**config.mk**
```make
export PLATFORM = asap7
export DESIGN_NAME = imem_loader_flat
export DESIGN_NICKNAME = d
export VERILOG_FILES = /design/src/rtl/imem_loader_pkg.sv /design/src/rtl/imem_loader_if.sv /design/src/rtl/imem_loader.sv /design/src/flat_wrapper.sv
export SDC_FILE = /design/constraint.sdc
export NUM_CORES = 1
export LEC_CHECK = 0
export ABC_AREA = 0
export BUFFER_PORTS_ARGS = -buffer_cell BUFx3_ASAP7_75t_R
export CAP_MARGIN = 20
export CORE_ASPECT_RATIO = 0.7
export CORE_MARGIN = 1
export CORE_UTILIZATION = 30
export CORNER = BC
export DETAILED_ROUTE_END_ITERATION = 10
export PLACE_DENSITY_LB_ADDON = 0.08
export SLEW_MARGIN = 5
export SYNTH_ARGS = -nofsm -noshare
export SYNTH_HDL_FRONTEND = slang
export SYNTH_SLANG_ARGS = --single-unit
export TNS_END_PERCENT = 100
```
**constraint.sdc**
```tcl
# times in ps, capacitances in fF
create_clock -name clk -period 580 [get_ports clk]
set_input_delay 116 -clock clk [delete_from_list [all_inputs] [get_ports clk]]
set_output_delay 116 -clock clk [all_outputs]
set_load 1 [all_outputs]
```
**src/rtl/imem_loader_pkg.sv**
```systemverilog
// rtl/imem_loader_pkg.sv - shared states and frame constants for the program loader
package imem_loader_pkg;

  // Loader states; the top module re-expresses these as plain 3-bit constants.
  typedef enum logic [2:0] {
    IDLE    = 3'd0,
    LEN_HI  = 3'd1,
    LEN_LO  = 3'd2,
    DATA_HI = 3'd3,
    DATA_LO = 3'd4,
    CHECK   = 3'd5,
    DONE    = 3'd6,
    ERROR   = 3'd7
  } state_e;

  localparam logic [7:0] SYNC_BYTE_DEF = 8'hA5;

  // Sync byte, two length bytes and the checksum byte wrap every payload.
  localparam int FRAME_OVERHEAD = 4;

endpackage

```
**src/rtl/imem_loader_if.sv**
```systemverilog
// rtl/imem_loader_if.sv - byte-receiver and instruction-memory write bundle
interface imem_loader_if #(
  parameter int ADDR_W = 16
);

  logic [7:0]        rx_data;
  logic              rx_valid;
  logic              rx_ready;
  logic              imem_we;
  logic [ADDR_W-1:0] imem_waddr;
  logic [15:0]       imem_wdata;
  logic              proc_reset;
  logic              load_done;
  logic              load_err;

  // Byte source / observer side.
  modport master (
    output rx_data, rx_valid,
    input  rx_ready, imem_we, imem_waddr, imem_wdata, proc_reset, load_done, load_err
  );

  // Loader side.
  modport slave (
    input  rx_data, rx_valid,
    output rx_ready, imem_we, imem_waddr, imem_wdata, proc_reset, load_done, load_err
  );

endinterface

```
**src/rtl/imem_loader.sv**
```systemverilog
// rtl/imem_loader.sv - byte-stream instruction-memory loader with checksum gate
module imem_loader
  import imem_loader_pkg::*;
#(
  parameter int         ADDR_W    = 16,
  parameter int         MAX_WORDS = 256,
  parameter logic [7:0] SYNC_BYTE = SYNC_BYTE_DEF
) (
  input logic          clk,
  input logic          reset,
  imem_loader_if.slave bus
);

  localparam logic [2:0] S_IDLE    = IDLE;
  localparam logic [2:0] S_LEN_HI  = LEN_HI;
  localparam logic [2:0] S_LEN_LO  = LEN_LO;
  localparam logic [2:0] S_DATA_HI = DATA_HI;
  localparam logic [2:0] S_DATA_LO = DATA_LO;
  localparam logic [2:0] S_CHECK   = CHECK;
  localparam logic [2:0] S_DONE    = DONE;
  localparam logic [2:0] S_ERROR   = ERROR;

  logic [2:0]        state;
  logic              ready_q;
  logic [7:0]        len_hi;
  logic [15:0]       word_len;
  logic [15:0]       word_cnt;
  logic [7:0]        hi_byte;
  logic [7:0]        chk_acc;
  logic [ADDR_W-1:0] addr;
  logic              we_q;
  logic [ADDR_W-1:0] waddr_q;
  logic [15:0]       wdata_q;

  logic        accept;
  logic        is_sync;
  logic [15:0] rx_len;

  assign accept  = bus.rx_valid && ready_q;
  assign is_sync = (bus.rx_data == SYNC_BYTE);
  assign rx_len  = {len_hi, bus.rx_data};

  // Frame parser: consumes one byte per accepted edge, updates counters and issues word writes.
  always_ff @(posedge clk) begin
    if (reset) begin
      state    <= S_IDLE;
      ready_q  <= 1'b0;
      len_hi   <= 8'h00;
      word_len <= 16'h0000;
      word_cnt <= 16'h0000;
      hi_byte  <= 8'h00;
      chk_acc  <= 8'h00;
      addr     <= '0;
      we_q     <= 1'b0;
      waddr_q  <= '0;
      wdata_q  <= 16'h0000;
    end else begin
      ready_q <= 1'b1;
      we_q    <= 1'b0;
      if (accept) begin
        case (state)
          S_IDLE, S_DONE, S_ERROR: begin
            if (is_sync) begin
              state    <= S_LEN_HI;
              chk_acc  <= 8'h00;
              addr     <= '0;
              word_cnt <= 16'h0000;
            end
          end
          S_LEN_HI: begin
            len_hi  <= bus.rx_data;
            chk_acc <= chk_acc ^ bus.rx_data;
            state   <= S_LEN_LO;
          end
          S_LEN_LO: begin
            word_len <= rx_len;
            chk_acc  <= chk_acc ^ bus.rx_data;
            if (rx_len > 16'(MAX_WORDS)) begin
              state <= S_ERROR;
            end else if (rx_len == 16'h0000) begin
              state <= S_CHECK;
            end else begin
              state <= S_DATA_HI;
            end
          end
          S_DATA_HI: begin
            hi_byte <= bus.rx_data;
            chk_acc <= chk_acc ^ bus.rx_data;
            state   <= S_DATA_LO;
          end
          S_DATA_LO: begin
            chk_acc  <= chk_acc ^ bus.rx_data;
            we_q     <= 1'b1;
            waddr_q  <= addr;
            wdata_q  <= {hi_byte, bus.rx_data};
            addr     <= addr + 1'b1;
            word_cnt <= word_cnt + 16'd1;
            state    <= (word_cnt + 16'd1 == word_len) ? S_CHECK : S_DATA_HI;
          end
          S_CHECK: begin
            state <= (bus.rx_data == chk_acc) ? S_DONE : S_ERROR;
          end
          default: state <= S_IDLE;
        endcase
      end
    end
  end

  assign bus.rx_ready   = ready_q;
  assign bus.imem_we    = we_q;
  assign bus.imem_waddr = waddr_q;
  assign bus.imem_wdata = wdata_q;
  assign bus.proc_reset = (state != S_DONE);
  assign bus.load_done  = (state == S_DONE);
  assign bus.load_err   = (state == S_ERROR);

endmodule

```
**src/flat_wrapper.sv**
```systemverilog
// flat-port wrapper written by rule: the top's interface ports become plain ports
module imem_loader_flat import imem_loader_pkg::*;
#(
  parameter int         ADDR_W    = 16,
  parameter int         MAX_WORDS = 256,
  parameter logic [7:0] SYNC_BYTE = SYNC_BYTE_DEF
)
  (clk, reset, bus_rx_data, bus_rx_valid, bus_rx_ready, bus_imem_we, bus_imem_waddr, bus_imem_wdata, bus_proc_reset, bus_load_done, bus_load_err);
  imem_loader_if #(.ADDR_W(ADDR_W)) bus_i ();
  input logic clk;
  input logic reset;
  input wire logic [$bits(bus_i.rx_data)-1:0] bus_rx_data;
  input wire logic [$bits(bus_i.rx_valid)-1:0] bus_rx_valid;
  output wire logic [$bits(bus_i.rx_ready)-1:0] bus_rx_ready;
  output wire logic [$bits(bus_i.imem_we)-1:0] bus_imem_we;
  output wire logic [$bits(bus_i.imem_waddr)-1:0] bus_imem_waddr;
  output wire logic [$bits(bus_i.imem_wdata)-1:0] bus_imem_wdata;
  output wire logic [$bits(bus_i.proc_reset)-1:0] bus_proc_reset;
  output wire logic [$bits(bus_i.load_done)-1:0] bus_load_done;
  output wire logic [$bits(bus_i.load_err)-1:0] bus_load_err;
  assign bus_i.rx_data = bus_rx_data;
  assign bus_i.rx_valid = bus_rx_valid;
  assign bus_rx_ready = bus_i.rx_ready;
  assign bus_imem_we = bus_i.imem_we;
  assign bus_imem_waddr = bus_i.imem_waddr;
  assign bus_imem_wdata = bus_i.imem_wdata;
  assign bus_proc_reset = bus_i.proc_reset;
  assign bus_load_done = bus_i.load_done;
  assign bus_load_err = bus_i.load_err;
  imem_loader #(.ADDR_W(ADDR_W), .MAX_WORDS(MAX_WORDS), .SYNC_BYTE(SYNC_BYTE)) u_core (.clk(clk), .reset(reset), .bus(bus_i));
endmodule
```
**Word level (Yosys, flattened, before mapping)**

Cells that the tools add are included.

- Bits in registers: 109
- Input port bits: 11
- Word-level logic and storage cells: 56

- $add $sub $neg: 2
- Magnitude comparators: 1
- Equal/unequal tests: 12
- Muxes and demuxes: 13
- Bitwise logic cells: 2
- Reductions and logical operators: 15

Operators with widths:

| kind | count |
|---|---|
| one-hot mux 16 bit (2 select lines) | 2 |
| adder 16 x 1 -> 16 bit (second input constant) | 2 |
| one-hot mux 3 bit (6 select lines) | 1 |
| == test 16 bit | 1 |
| > comparator 16 x 9 -> 1 bit (second input constant) | 1 |
| zero test 16 bit | 1 |
| 2-to-1 mux 16 bit | 1 |
| one-hot mux 8 bit (2 select lines) | 1 |
| == test 3 bit (second input constant) | 4 |
| 2-to-1 mux 3 bit | 4 |
| AND reduction 2 bit | 5 |
| == test 8 bit | 1 |
| == test 8 bit (second input constant) | 1 |
| 2-to-1 mux 8 bit | 1 |
| XOR 8 bit | 1 |
| == test 3 x 2 -> 1 bit (second input constant) | 2 |
| AND reduction 3 bit | 2 |
| nonzero test 2 bit | 2 |
| OR reduction 4 bit | 1 |
| == test 3 x 1 -> 1 bit (second input constant) | 1 |
| zero test 3 bit | 1 |
| 2-to-1 mux 1 bit | 3 |
| != test 3 bit (second input constant) | 1 |
| OR reduction 3 bit | 1 |
| 4 further kinds | 4 |

**Longest topological paths before layout**

Gate-level depths: netlist (run 1).

- Depth after elaboration: 4
- Mapped depth: 9

**Worst setup path before layout (run 1)**

No wires, ideal clock.

- Path kind: input port to flip-flop
- Start point: input bus_rx_data[1]
- End point: register u_core.addr[5]
- Arrival: 307.7 ps
- Required time: 565.1 ps
- Path slack: 257.4 ps
- Stages: 8
- Path buffers: 2
- Path through: BUFx3 > OR4x1 > OR5x1 > AO31x2 > BUFx6f > OR4x1 > XOR2x2 > AND2x4

- Word-level cells in the longest chain between the ends: 3

Ends and longest elaborated chain:

| what | line | source |
|---|---|---|
| start: declaration | flat_wrapper.sv:12 | `input wire logic [$bits(bus_i.rx_data)-1:0] bus_rx_data;` |
| == test 8 bit | imem_loader.sv:40 | `assign is_sync = (bus.rx_data == SYNC_BYTE);` |
| != test 2 x 1 -> 1 bit (no source line) | - |  |
| AND reduction 3 bit (no source line) | - |  |
| end signal: assignment | imem_loader.sv:96 | `addr <= addr + 1'b1;` |
| end: declaration | imem_loader.sv:30 | `logic [ADDR_W-1:0] addr;` |

No other way between the ends.
A chain may end at the register's enable or synchronous reset.

**Final worst setup path (run 1)**

- Start point: register u_core.state[2]
- End point: register u_core.waddr_q[7], in the netlist u_core.bus.imem_waddr[7]

- Word-level cells in the longest chain between the ends: 2

Ends and longest elaborated chain:

| what | line | source |
|---|---|---|
| start: declaration | imem_loader.sv:23 | `logic [2:0] state;` |
| start signal: assignment | imem_loader.sv:98 | `state <= (word_cnt + 16'd1 == word_len) ? S_CHECK : S_DATA_HI;` |
| start signal: assignment | imem_loader.sv:101 | `state <= (bus.rx_data == chk_acc) ? S_DONE : S_ERROR;` |
| == test 3 bit | imem_loader.sv:61 | `case (state)` |
| AND reduction 2 bit (no source line) | - |  |
| end signal: assignment | imem_loader.sv:94 | `waddr_q <= addr;` |
| end: declaration | imem_loader.sv:32 | `logic [ADDR_W-1:0] waddr_q;` |

No other way between the ends.

==> results.sh, run 1 <==
export IMPL_boundaryPins=48
export IMPL_cp_required_ps=624
export IMPL_numCtsBuffers=9
export IMPL_dieArea_um2=340
export IMPL_tightest_slew_ps=156
export IMPL_layout_min_cycle_time_ps=331
export IMPL_r2r_slack_ps=249
export IMPL_layoutNonFillerInstCount=736
export IMPL_clk_latency_ps=53
export IMPL_post_route_period_util_pct=57.1
export IMPL_portBuffers=47
export IMPL_grt_pass1_wl_um=2600
export IMPL_worstHoldPathCells=1
export IMPL_hold_viol=0
export IMPL_cts_setup_buffers=0
export IMPL_p_leak_nw=58.9
export IMPL_track_usage_pct=6.17
export IMPL_p_total_mw=0.476
export IMPL_cts_tree="built"
export IMPL_synth_area_per_cell_um2=0.130
export IMPL_drc_errors=0
export IMPL_start_util_pct=30.6
export IMPL_via_per_inst=7.14
export IMPL_final_nets=642
export IMPL_worstSetupStartpoint="u_core.state[2]"
export IMPL_setup_tns_final_ps=0
export IMPL_drive_gt1_share_pct=34.1
export IMPL_clk_pin_slew_ps=27
export IMPL_synth_flop_cell="DFFHQNx1"
export IMPL_cp_endpoint="u_core.bus.imem_waddr[7]"
export IMPL_grt_max_degree=86
export IMPL_cts_buffer_depth=2
export IMPL_rows=50
export IMPL_wirelength_m2_um=812
export IMPL_ys_top_cells_by_count="DFFHQNx1 (109), OA211x2 (73), NAND2x1 (71), INVx1 (70), OR3x1 (44)"
export IMPL_dr_pass1_iters=3
export IMPL_min_from="u_core.addr[0]"
export IMPL_ctsHoldBuffers=0
export IMPL_grt_overflow=0
export IMPL_yosys_register_bits=109
export IMPL_setup_ws_ps=249
export IMPL_place_congestion=0.543
export IMPL_reg2reg_depth=6
export IMPL_whs_ps=48.8
export IMPL_numClockSinks=109
export IMPL_relSlewSlack_pct=51.3
export IMPL_crit_fanout=39
export IMPL_synth_area_leader_cell="DFFHQNx1"
export IMPL_core_area_um2=264
export IMPL_syn2layout_area_growth_pct=6.38
export IMPL_dp_cells=720
export IMPL_reg2reg_from="u_core.state[2]"
export IMPL_clockRootBuffer="BUFx4"
export IMPL_critPathLaunchType="flip-flop"
export IMPL_worstSetupPathType="reg2reg"
export IMPL_synth_top_area_share_pct=39.3
export IMPL_yosysMostFrequentCell="DFFHQNx1"
export IMPL_wirelength_um=1670
export IMPL_p_per_area_mw_per_mm2=5540
export IMPL_die_h_um=15.7
export IMPL_synth_nets=634
export IMPL_synth_cell_types=36
export IMPL_first_iter_violations=106
export IMPL_grt_pass1_vias=4887
export IMPL_vias=5258
export IMPL_synth_warnings=1
export IMPL_ys_seq_area_share_pct=39.3
export IMPL_status="finished, final reports clean"
export IMPL_wl_m4_um=91
export IMPL_pre_cts_slack_ps=199
export IMPL_n_antenna_cell=0
export IMPL_final_setup_skew_ps=4.48
export IMPL_ant_nets=0
export IMPL_h_tree_depth=3
export IMPL_wl_per_cell_um=2.27
export IMPL_setup_viol=0
export IMPL_drv_slew=0
export IMPL_arrival_ps=375
export IMPL_syn_cell_area_um2=80.9
export IMPL_ir_worst_vdd_v=0.00153
export IMPL_fp_dieW_um=21.6
export IMPL_critPathCaptureType="flip-flop"
export IMPL_place_hpwl_um=1140
export IMPL_rsz0062_at_grt="false"
export IMPL_max_freq_mhz=3020
export IMPL_dr_wl_m3_um=730
export IMPL_async_flop_share_pct=0
export IMPL_hold_class="reg2reg"
export IMPL_synth_area_top_cells="DFFHQNx1 (39%), OA211x2 (11%), NAND2x1 (7.7%)"
export IMPL_netlist_instances=623
export IMPL_cts_resized=0
export IMPL_maxCapViolations=0
export IMPL_reg2reg_to="u_core.bus.imem_waddr[7]"
sequential cells by signal, indices dropped and copies added (netlist names):
register and flops:
u_core.word_cnt 16, u_core.word_len 16, u_core.addr 16, u_core.len_hi 8, u_core.bus.imem_wdata 16, u_core.bus.rx_ready 1
u_core.hi_byte 8, u_core.chk_acc 8, u_core.state 3, u_core.bus.imem_we 1, u_core.bus.imem_waddr 16
cells by family after synthesis:
group | synth area share [%]
xor+xnor | 7.36
simple gates | 23.7
buf+inv | 9.09
compound gates | 20.5
flops | 39.3
layout make-up:
cell class                 count  area [µm²]
inverter                      70        3.06
timing repair buffer          49        4.29
clock inverter                 6       0.831
sequential                   109        31.8
tap                          100        2.92
fill                        1235         178
clock buffer                  10        1.36
multi-input combinational    392        41.8
worst max-delay path: stages, from the launching register on:
cell	delay, ps
DFFHQNx1	61
INVx1	25
NAND2x1	56
NOR2x2	74
BUFx3	54
NAND2x1	16
OA211x2	21
report_power, final:
group	switching (mW)	leakage (nW)	internal [mW]	total, mW
registers	0.000178	18.0	0.281	0.281
clock network	0.109	1.64	0.0696	0.179
logic	0.0111	39.3	0.00486	0.0160
total	0.121	58.9	0.356	0.476
placed cells by master (no fill, tap or decap):
cell | netlist | final
AND3x1 | 22 | 22
OR3x1 | 44 | 44
AO21x2 | 1 | 1
OR4x2 | 1 | 1
AND2x2 | 24 | 24
AND4x1 | 5 | 5
BUFx24 | 0 | 1
NAND2x1 | 71 | 71
OAI21x1 | 19 | 19
NOR2x1 | 10 | 9
AO221x1 | 1 | 1
AO31x2 | 1 | 1
AND2x4 | 2 | 2
AO21x1 | 24 | 24
XOR2x2 | 11 | 11
OR2x2 | 5 | 5
NOR2x2 | 1 | 2
AO32x1 | 3 | 3
OA22x2 | 1 | 1
AND5x1 | 2 | 2
CKINVDCx5p33 | 0 | 1
AOI21x1 | 13 | 13
OA211x2 | 73 | 73
OA21x2 | 6 | 6
INVx5 | 0 | 5
AOI211x1 | 2 | 2
DFFHQNx1 | 109 | 109
XNOR2x1 | 1 | 1
NAND3x1 | 1 | 1
NOR3x1 | 2 | 2
INVx1 | 70 | 70
OR5x1 | 6 | 6
BUFx4 | 0 | 9
OR4x1 | 13 | 13
OAI22x1 | 2 | 2
BUFx3 | 6 | 49
XNOR2x2 | 25 | 25
stage by stage:
step	area (µm²)	utilization, %
finish	86.0	32.6
global route	86.0	32.6
CTS	86.0	32.6
detailed placement	83.8	31.8
global placement	83.8	31.8
floorplan	80.9	-
worst min path at each step:
stage                                 end
after global placement    u_core.addr[15]
final                      u_core.addr[0]
after global routing      u_core.addr[13]
after detailed placement   u_core.addr[0]
after CTS                  u_core.addr[0]
after floorplan            u_core.addr[0]
routing by layer:
metal	global-route usage [%]	vias up	share of wire, %
M1	-	2129	-
M2	15.6	2922	49
M4	2.24	38	5.4
M6	0	0	0
M5	1.58	0	2.2
M7	0	-	0
M3	10.8	169	44
Power figures use the tool's default switching activity.
==> run 2, diff against run 1 <==
Clock period 580 ps to 330 ps, I/O delays scaled along.
==> run 2 against run 1 <==
Against the previous run: die area unchanged; non-clock buffer count up 11; sequential share of layout area down 0.48 points; critical path type unchanged; sequential power up 76%; final cell count up 1.4%; worst hold slack worse by 16 ps; via count up 3.0%; power up 81%.
==> results.sh, run 2 (synthesized netlist as in run 1, its figures left out) <==
export IMPL_numCtsBuffers=9
export IMPL_place_hpwl_um=1180
export IMPL_r2r_slack_ps=65
export IMPL_die_h_um=15.7
export IMPL_wl_per_cell_um=2.23
export IMPL_cts_buffer_depth=2
export IMPL_first_iter_violations=103
export IMPL_wirelength_um=1660
export IMPL_max_freq_mhz=3780
export IMPL_start_util_pct=30.6
export IMPL_final_setup_skew_ps=4.67
export IMPL_p_total_mw=0.863
export IMPL_cts_setup_buffers=0
export IMPL_p_per_area_mw_per_mm2=9900
export IMPL_grt_pass1_wl_um=2590
export IMPL_cts_tree="built"
export IMPL_cp_slowest_cell="DFFHQNx1"
export IMPL_worstSetupStartpoint="u_core.word_cnt[1]"
export IMPL_ir_worst_vdd_v=0.00324
export IMPL_mostFrequentLayoutCells="DFFHQNx1 (109), OA211x2 (73), NAND2x1 (71), INVx1 (70), BUFx3 (57)"
export IMPL_p_leak_nw=60.6
export IMPL_critPathTopFamily="simple AND/OR/NAND/NOR gates"
export IMPL_dr_pass1_iters=4
export IMPL_reg2reg_from="u_core.word_cnt[1]"
export IMPL_cts_resized=0
export IMPL_placed_area_um2=85.0
export IMPL_n_antenna_cell=0
export IMPL_syn2layout_area_growth_pct=7.77
export IMPL_layout_min_cycle_time_ps=265
export IMPL_maxCapViolations=0
export IMPL_post_route_period_util_pct=80.2
export IMPL_core_area_um2=264
export IMPL_setup_viol=0
export IMPL_critPathLaunchType="flip-flop"
export IMPL_fp_dieW_um=21.6
export IMPL_track_usage_pct=6.12
export IMPL_grt_overflow=0
export IMPL_min_from="reset"
export IMPL_drive_gt1_share_pct=35.1
export IMPL_clk_pin_slew_ps=24
export IMPL_fin_area_um2=87.1
export IMPL_clk_latency_ps=53
export IMPL_cp_required_ps=375
export IMPL_via_per_inst=7.26
export IMPL_drv_slew=0
export IMPL_ant_nets=0
export IMPL_drc_errors=0
export IMPL_fillers=1219
export IMPL_grt_pass1_vias=4839
export IMPL_hold_class="in2reg"
export IMPL_clockRootBuffer="BUFx4"
export IMPL_critical_path_max_stage_delay_ps=61
export IMPL_ctsHoldBuffers=0
export IMPL_worst_path_buf_inv=1
export IMPL_final_nets=653
export IMPL_critPathCaptureType="flip-flop"
export IMPL_final_common_cell="DFFHQNx1"
export IMPL_rsz0062_at_grt="false"
export IMPL_worstSetupPathType="reg2reg"
export IMPL_portBuffers=47
export IMPL_relSlewSlack_pct=69.1
export IMPL_numClockSinks=109
export IMPL_h_tree_depth=3
export IMPL_setup_tns_final_ps=0
export IMPL_vias=5414
export IMPL_tightest_slew_ps=99.0
export IMPL_dieArea_um2=340
export IMPL_hold_viol=0
export IMPL_arrival_ps=310
export IMPL_crit_fanout=11
export IMPL_place_congestion=0.554
export IMPL_rows=50
export IMPL_status="finished, final reports clean"
export IMPL_path_cells="OR5x1, BUFx3, OR4x1, XNOR2x2, AND5x1, AND4x1, AO21x2"
export IMPL_grt_max_degree=50
export IMPL_boundaryPins=48
[run 2: cell types whose count changed in the layout (fill, tap and decap cells not counted)]
cell and change:
BUFx24 +1, BUFx4f +1, BUFx6f +3, INVx6 +1, INVx5 -5, CKINVDCx5p33 -1, BUFx3 +8, INVx3 +2
[run 2: per-stage QoR]
| stage | utilization [%] | setup WS, ps | std cells | hold WS, ps |
|---|---|---|---|---|
| global placement | 32.2 | 43.6 | 731 | 48.5 |
| floorplan | - | 57.4 | 623 | 46.2 |
| CTS | 33.0 | 65.1 | 746 | 31.0 |
| finish | 33.0 | 65.2 | 746 | 32.8 |
| detailed placement | 32.2 | 41.5 | 731 | 49.1 |
| global route | 33.0 | 56.8 | 746 | 30.5 |
[run 2: final timing paths]
| check | to | cells past startpoint |
|---|---|---|
| worst min-delay path | u_core.word_cnt[13] | 2 |
| worst min register to register | u_core.addr[15] | 2 |
| worst max-delay path | u_core.state[2] | 7 |
| worst max register to register | u_core.state[2] | 7 |
[run 2: final cells by class]
class                           count  area [µm²]  share of cell area [%]
Multi-Input combinational cell    392        41.8                    48.0
Sequential cell                   109        31.8                    36.5
Timing Repair Buffer               60        5.42                    6.22
Inverter                           70        3.06                    3.51
Tap cell                          100        2.92                    3.35
Clock buffer                       12        1.91                    2.19
Clock inverter                      3       0.262                   0.301
[run 2: metal layers]
layer  vias up  routed length [µm]  track usage, %  part of all wire [%]
M3         211                 713            10.4                    43
M7           -                   0               0                     0
M6           0                   0               0                     0
M2        3017                 819            15.9                    49
M1        2149                   -               -                     -
M5           0                  30            1.24                   1.8
M4          37                  99            2.44                   5.9
[run 2: worst reg2reg max path, stage delays in order (launching register included)]
cell,delay [ps]
DFFHQNx1,61
OR5x1,41
BUFx3,23
OR4x1,38
XNOR2x2,24
AND5x1,25
AND4x1,28
AO21x2,17
[run 2: where the power goes]
part / internal (mW) / leakage [nW] / switching, mW
Sequential: 0.494 / 18.0 / 0.000289
Combinational: 0.0106 / 40.8 / 0.0202
Clock: 0.159 / 1.88 / 0.178
==> run 3, diff against run 2 <==
Clock period 330 ps to 270 ps, I/O delays scaled along.
==> run 3 against run 2 <==
Against the previous run: wire length increased by 2.0%; combinational power grew 30%; clock skew fell by 0.17 ps; final area is 1.9% higher; first-iteration DRC count increased by 58%; critical path depth is the same; non-clock buffer count grew 19; register-to-register slack got worse by 41 ps; via count up 0.61%; core utilization is 0.64 points higher.
==> results.sh, run 3 (synthesized netlist as in run 1, its figures left out) <==
export IMPL_status="finished, final reports clean"
export IMPL_mostFrequentLayoutCells="DFFHQNx1 (109), BUFx3 (76), OA211x2 (73), NAND2x1 (71), INVx1 (70)"
export IMPL_boundaryPins=48
export IMPL_grt_overflow=0
export IMPL_relSlewSlack_pct=68.6
export IMPL_start_util_pct=30.6
export IMPL_die_h_um=15.7
export IMPL_setup_viol=0
export IMPL_critPathLaunchType="flip-flop"
export IMPL_vias=5447
export IMPL_ctsHoldBuffers=0
export IMPL_final_util_pct=33.7
export IMPL_ir_worst_vdd_v=0.00423
export IMPL_drv_slew=0
export IMPL_h_tree_depth=3
export IMPL_cts_tree="built"
export IMPL_seq_area_um2=31.8
export IMPL_post_route_period_util_pct=91.0
export IMPL_rsz0062_at_grt="false"
export IMPL_via_per_inst=7.11
export IMPL_fin_area_um2=88.8
export IMPL_place_congestion=0.562
export IMPL_final_nets=672
export IMPL_cp_required_ps=315
export IMPL_fp_dieW_um=21.6
export IMPL_p_per_area_mw_per_mm2=11900
export IMPL_critPathCaptureType="flip-flop"
export IMPL_wl_per_cell_um=2.22
export IMPL_hold_viol=0
export IMPL_grt_pass1_wl_um=2600
export IMPL_core_area_um2=264
export IMPL_arrival_ps=291
export IMPL_crit_fanout=6
export IMPL_setup_tns_final_ps=0
export IMPL_pre_cts_slack_ps=1.87
export IMPL_final_setup_skew_ps=4.50
export IMPL_numClockSinks=109
export IMPL_place_hpwl_um=1190
export IMPL_clk_latency_ps=52
export IMPL_grt_max_degree=86
export IMPL_multi_input_area_um2=41.8
export IMPL_portBuffers=47
export IMPL_cts_buffer_depth=2
export IMPL_rows=50
export IMPL_final_common_cell="DFFHQNx1"
export IMPL_fillers=1223
export IMPL_p_leak_nw=63.1
export IMPL_wirelength_um=1700
export IMPL_setup_ws_ps=24.2
export IMPL_syn2layout_area_growth_pct=9.84
export IMPL_ant_nets=0
export IMPL_dieArea_um2=340
export IMPL_worstHoldPathCells=2
export IMPL_numCtsBuffers=9
export IMPL_clk_pin_slew_ps=24
export IMPL_clockRootBuffer="BUFx4"
export IMPL_max_freq_mhz=4070
export IMPL_maxCapViolations=0
export IMPL_dr_pass1_iters=3
export IMPL_placed_area_um2=86.6
export IMPL_drive_gt1_share_pct=37.1
export IMPL_n_antenna_cell=0
export IMPL_drc_errors=0
export IMPL_cts_setup_buffers=0
export IMPL_first_iter_violations=163
export IMPL_cts_resized=0
export IMPL_grt_pass1_vias=4939
export IMPL_layout_min_cycle_time_ps=246
export IMPL_reg2reg_depth=7
export IMPL_track_usage_pct=6.17
export IMPL_hold_class="in2reg"
export IMPL_worstSetupPathType="reg2reg"
export IMPL_tightest_slew_ps=100
## run 3: final cells by class
class	instances	area share (%)
Clock inverter	3	0.279
Inverter	70	3.45
Clock buffer	13	2.18
Multi-Input combinational cell	392	47.0
Tap cell	100	3.28
Timing Repair Buffer	79	7.98
Sequential cell	109	35.8
## run 3: report_power, final
part / internal (mW) / switching [mW]
clock: 0.195 / 0.216
combinational: 0.0145 / 0.0255
sequential: 0.604 / 0.000389
total: 0.814 / 0.242
## run 3: worst max-delay path: stages (launching register included)
cell and delay (ps):
DFFHQNx1 47, OR5x1 47, BUFx3 22, OR4x2 42
AOI21x1 12, OA211x2 21, AND4x1 29, AO21x2 17
## run 3: stage by stage
step                instances  hold slack, ps  power (mW)
floorplan                 623            46.2       0.660
global placement          750            48.5       0.670
detailed placement        750            48.2       0.670
CTS                       766            19.2        1.06
global route              766            17.8        1.08
finish                    766            21.0        1.06
## run 3: path summary, 6_finish.rpt
| check | start | end | slack (ps) |
|---|---|---|---|
| hold / removal | reset | u_core.word_cnt[11] | 21 |
| setup reg to reg | u_core.word_cnt[4] | u_core.state[2] | 24 |
| setup / recovery | u_core.word_cnt[4] | u_core.state[2] | 24 |
| hold reg to reg | u_core.addr[0] | u_core.addr[0] | 49 |
## run 3: per-layer routing
metal  vias to the layer above  global-route usage, %  routed length, µm
M1                        2188                      -                  -
M2                        3045                   15.9                840
M3                         179                   10.6                727
M4                          35                   2.46                 94
M5                           0                   1.30                 34
M6                           0                      0                  0
M7                           -                      0                  0
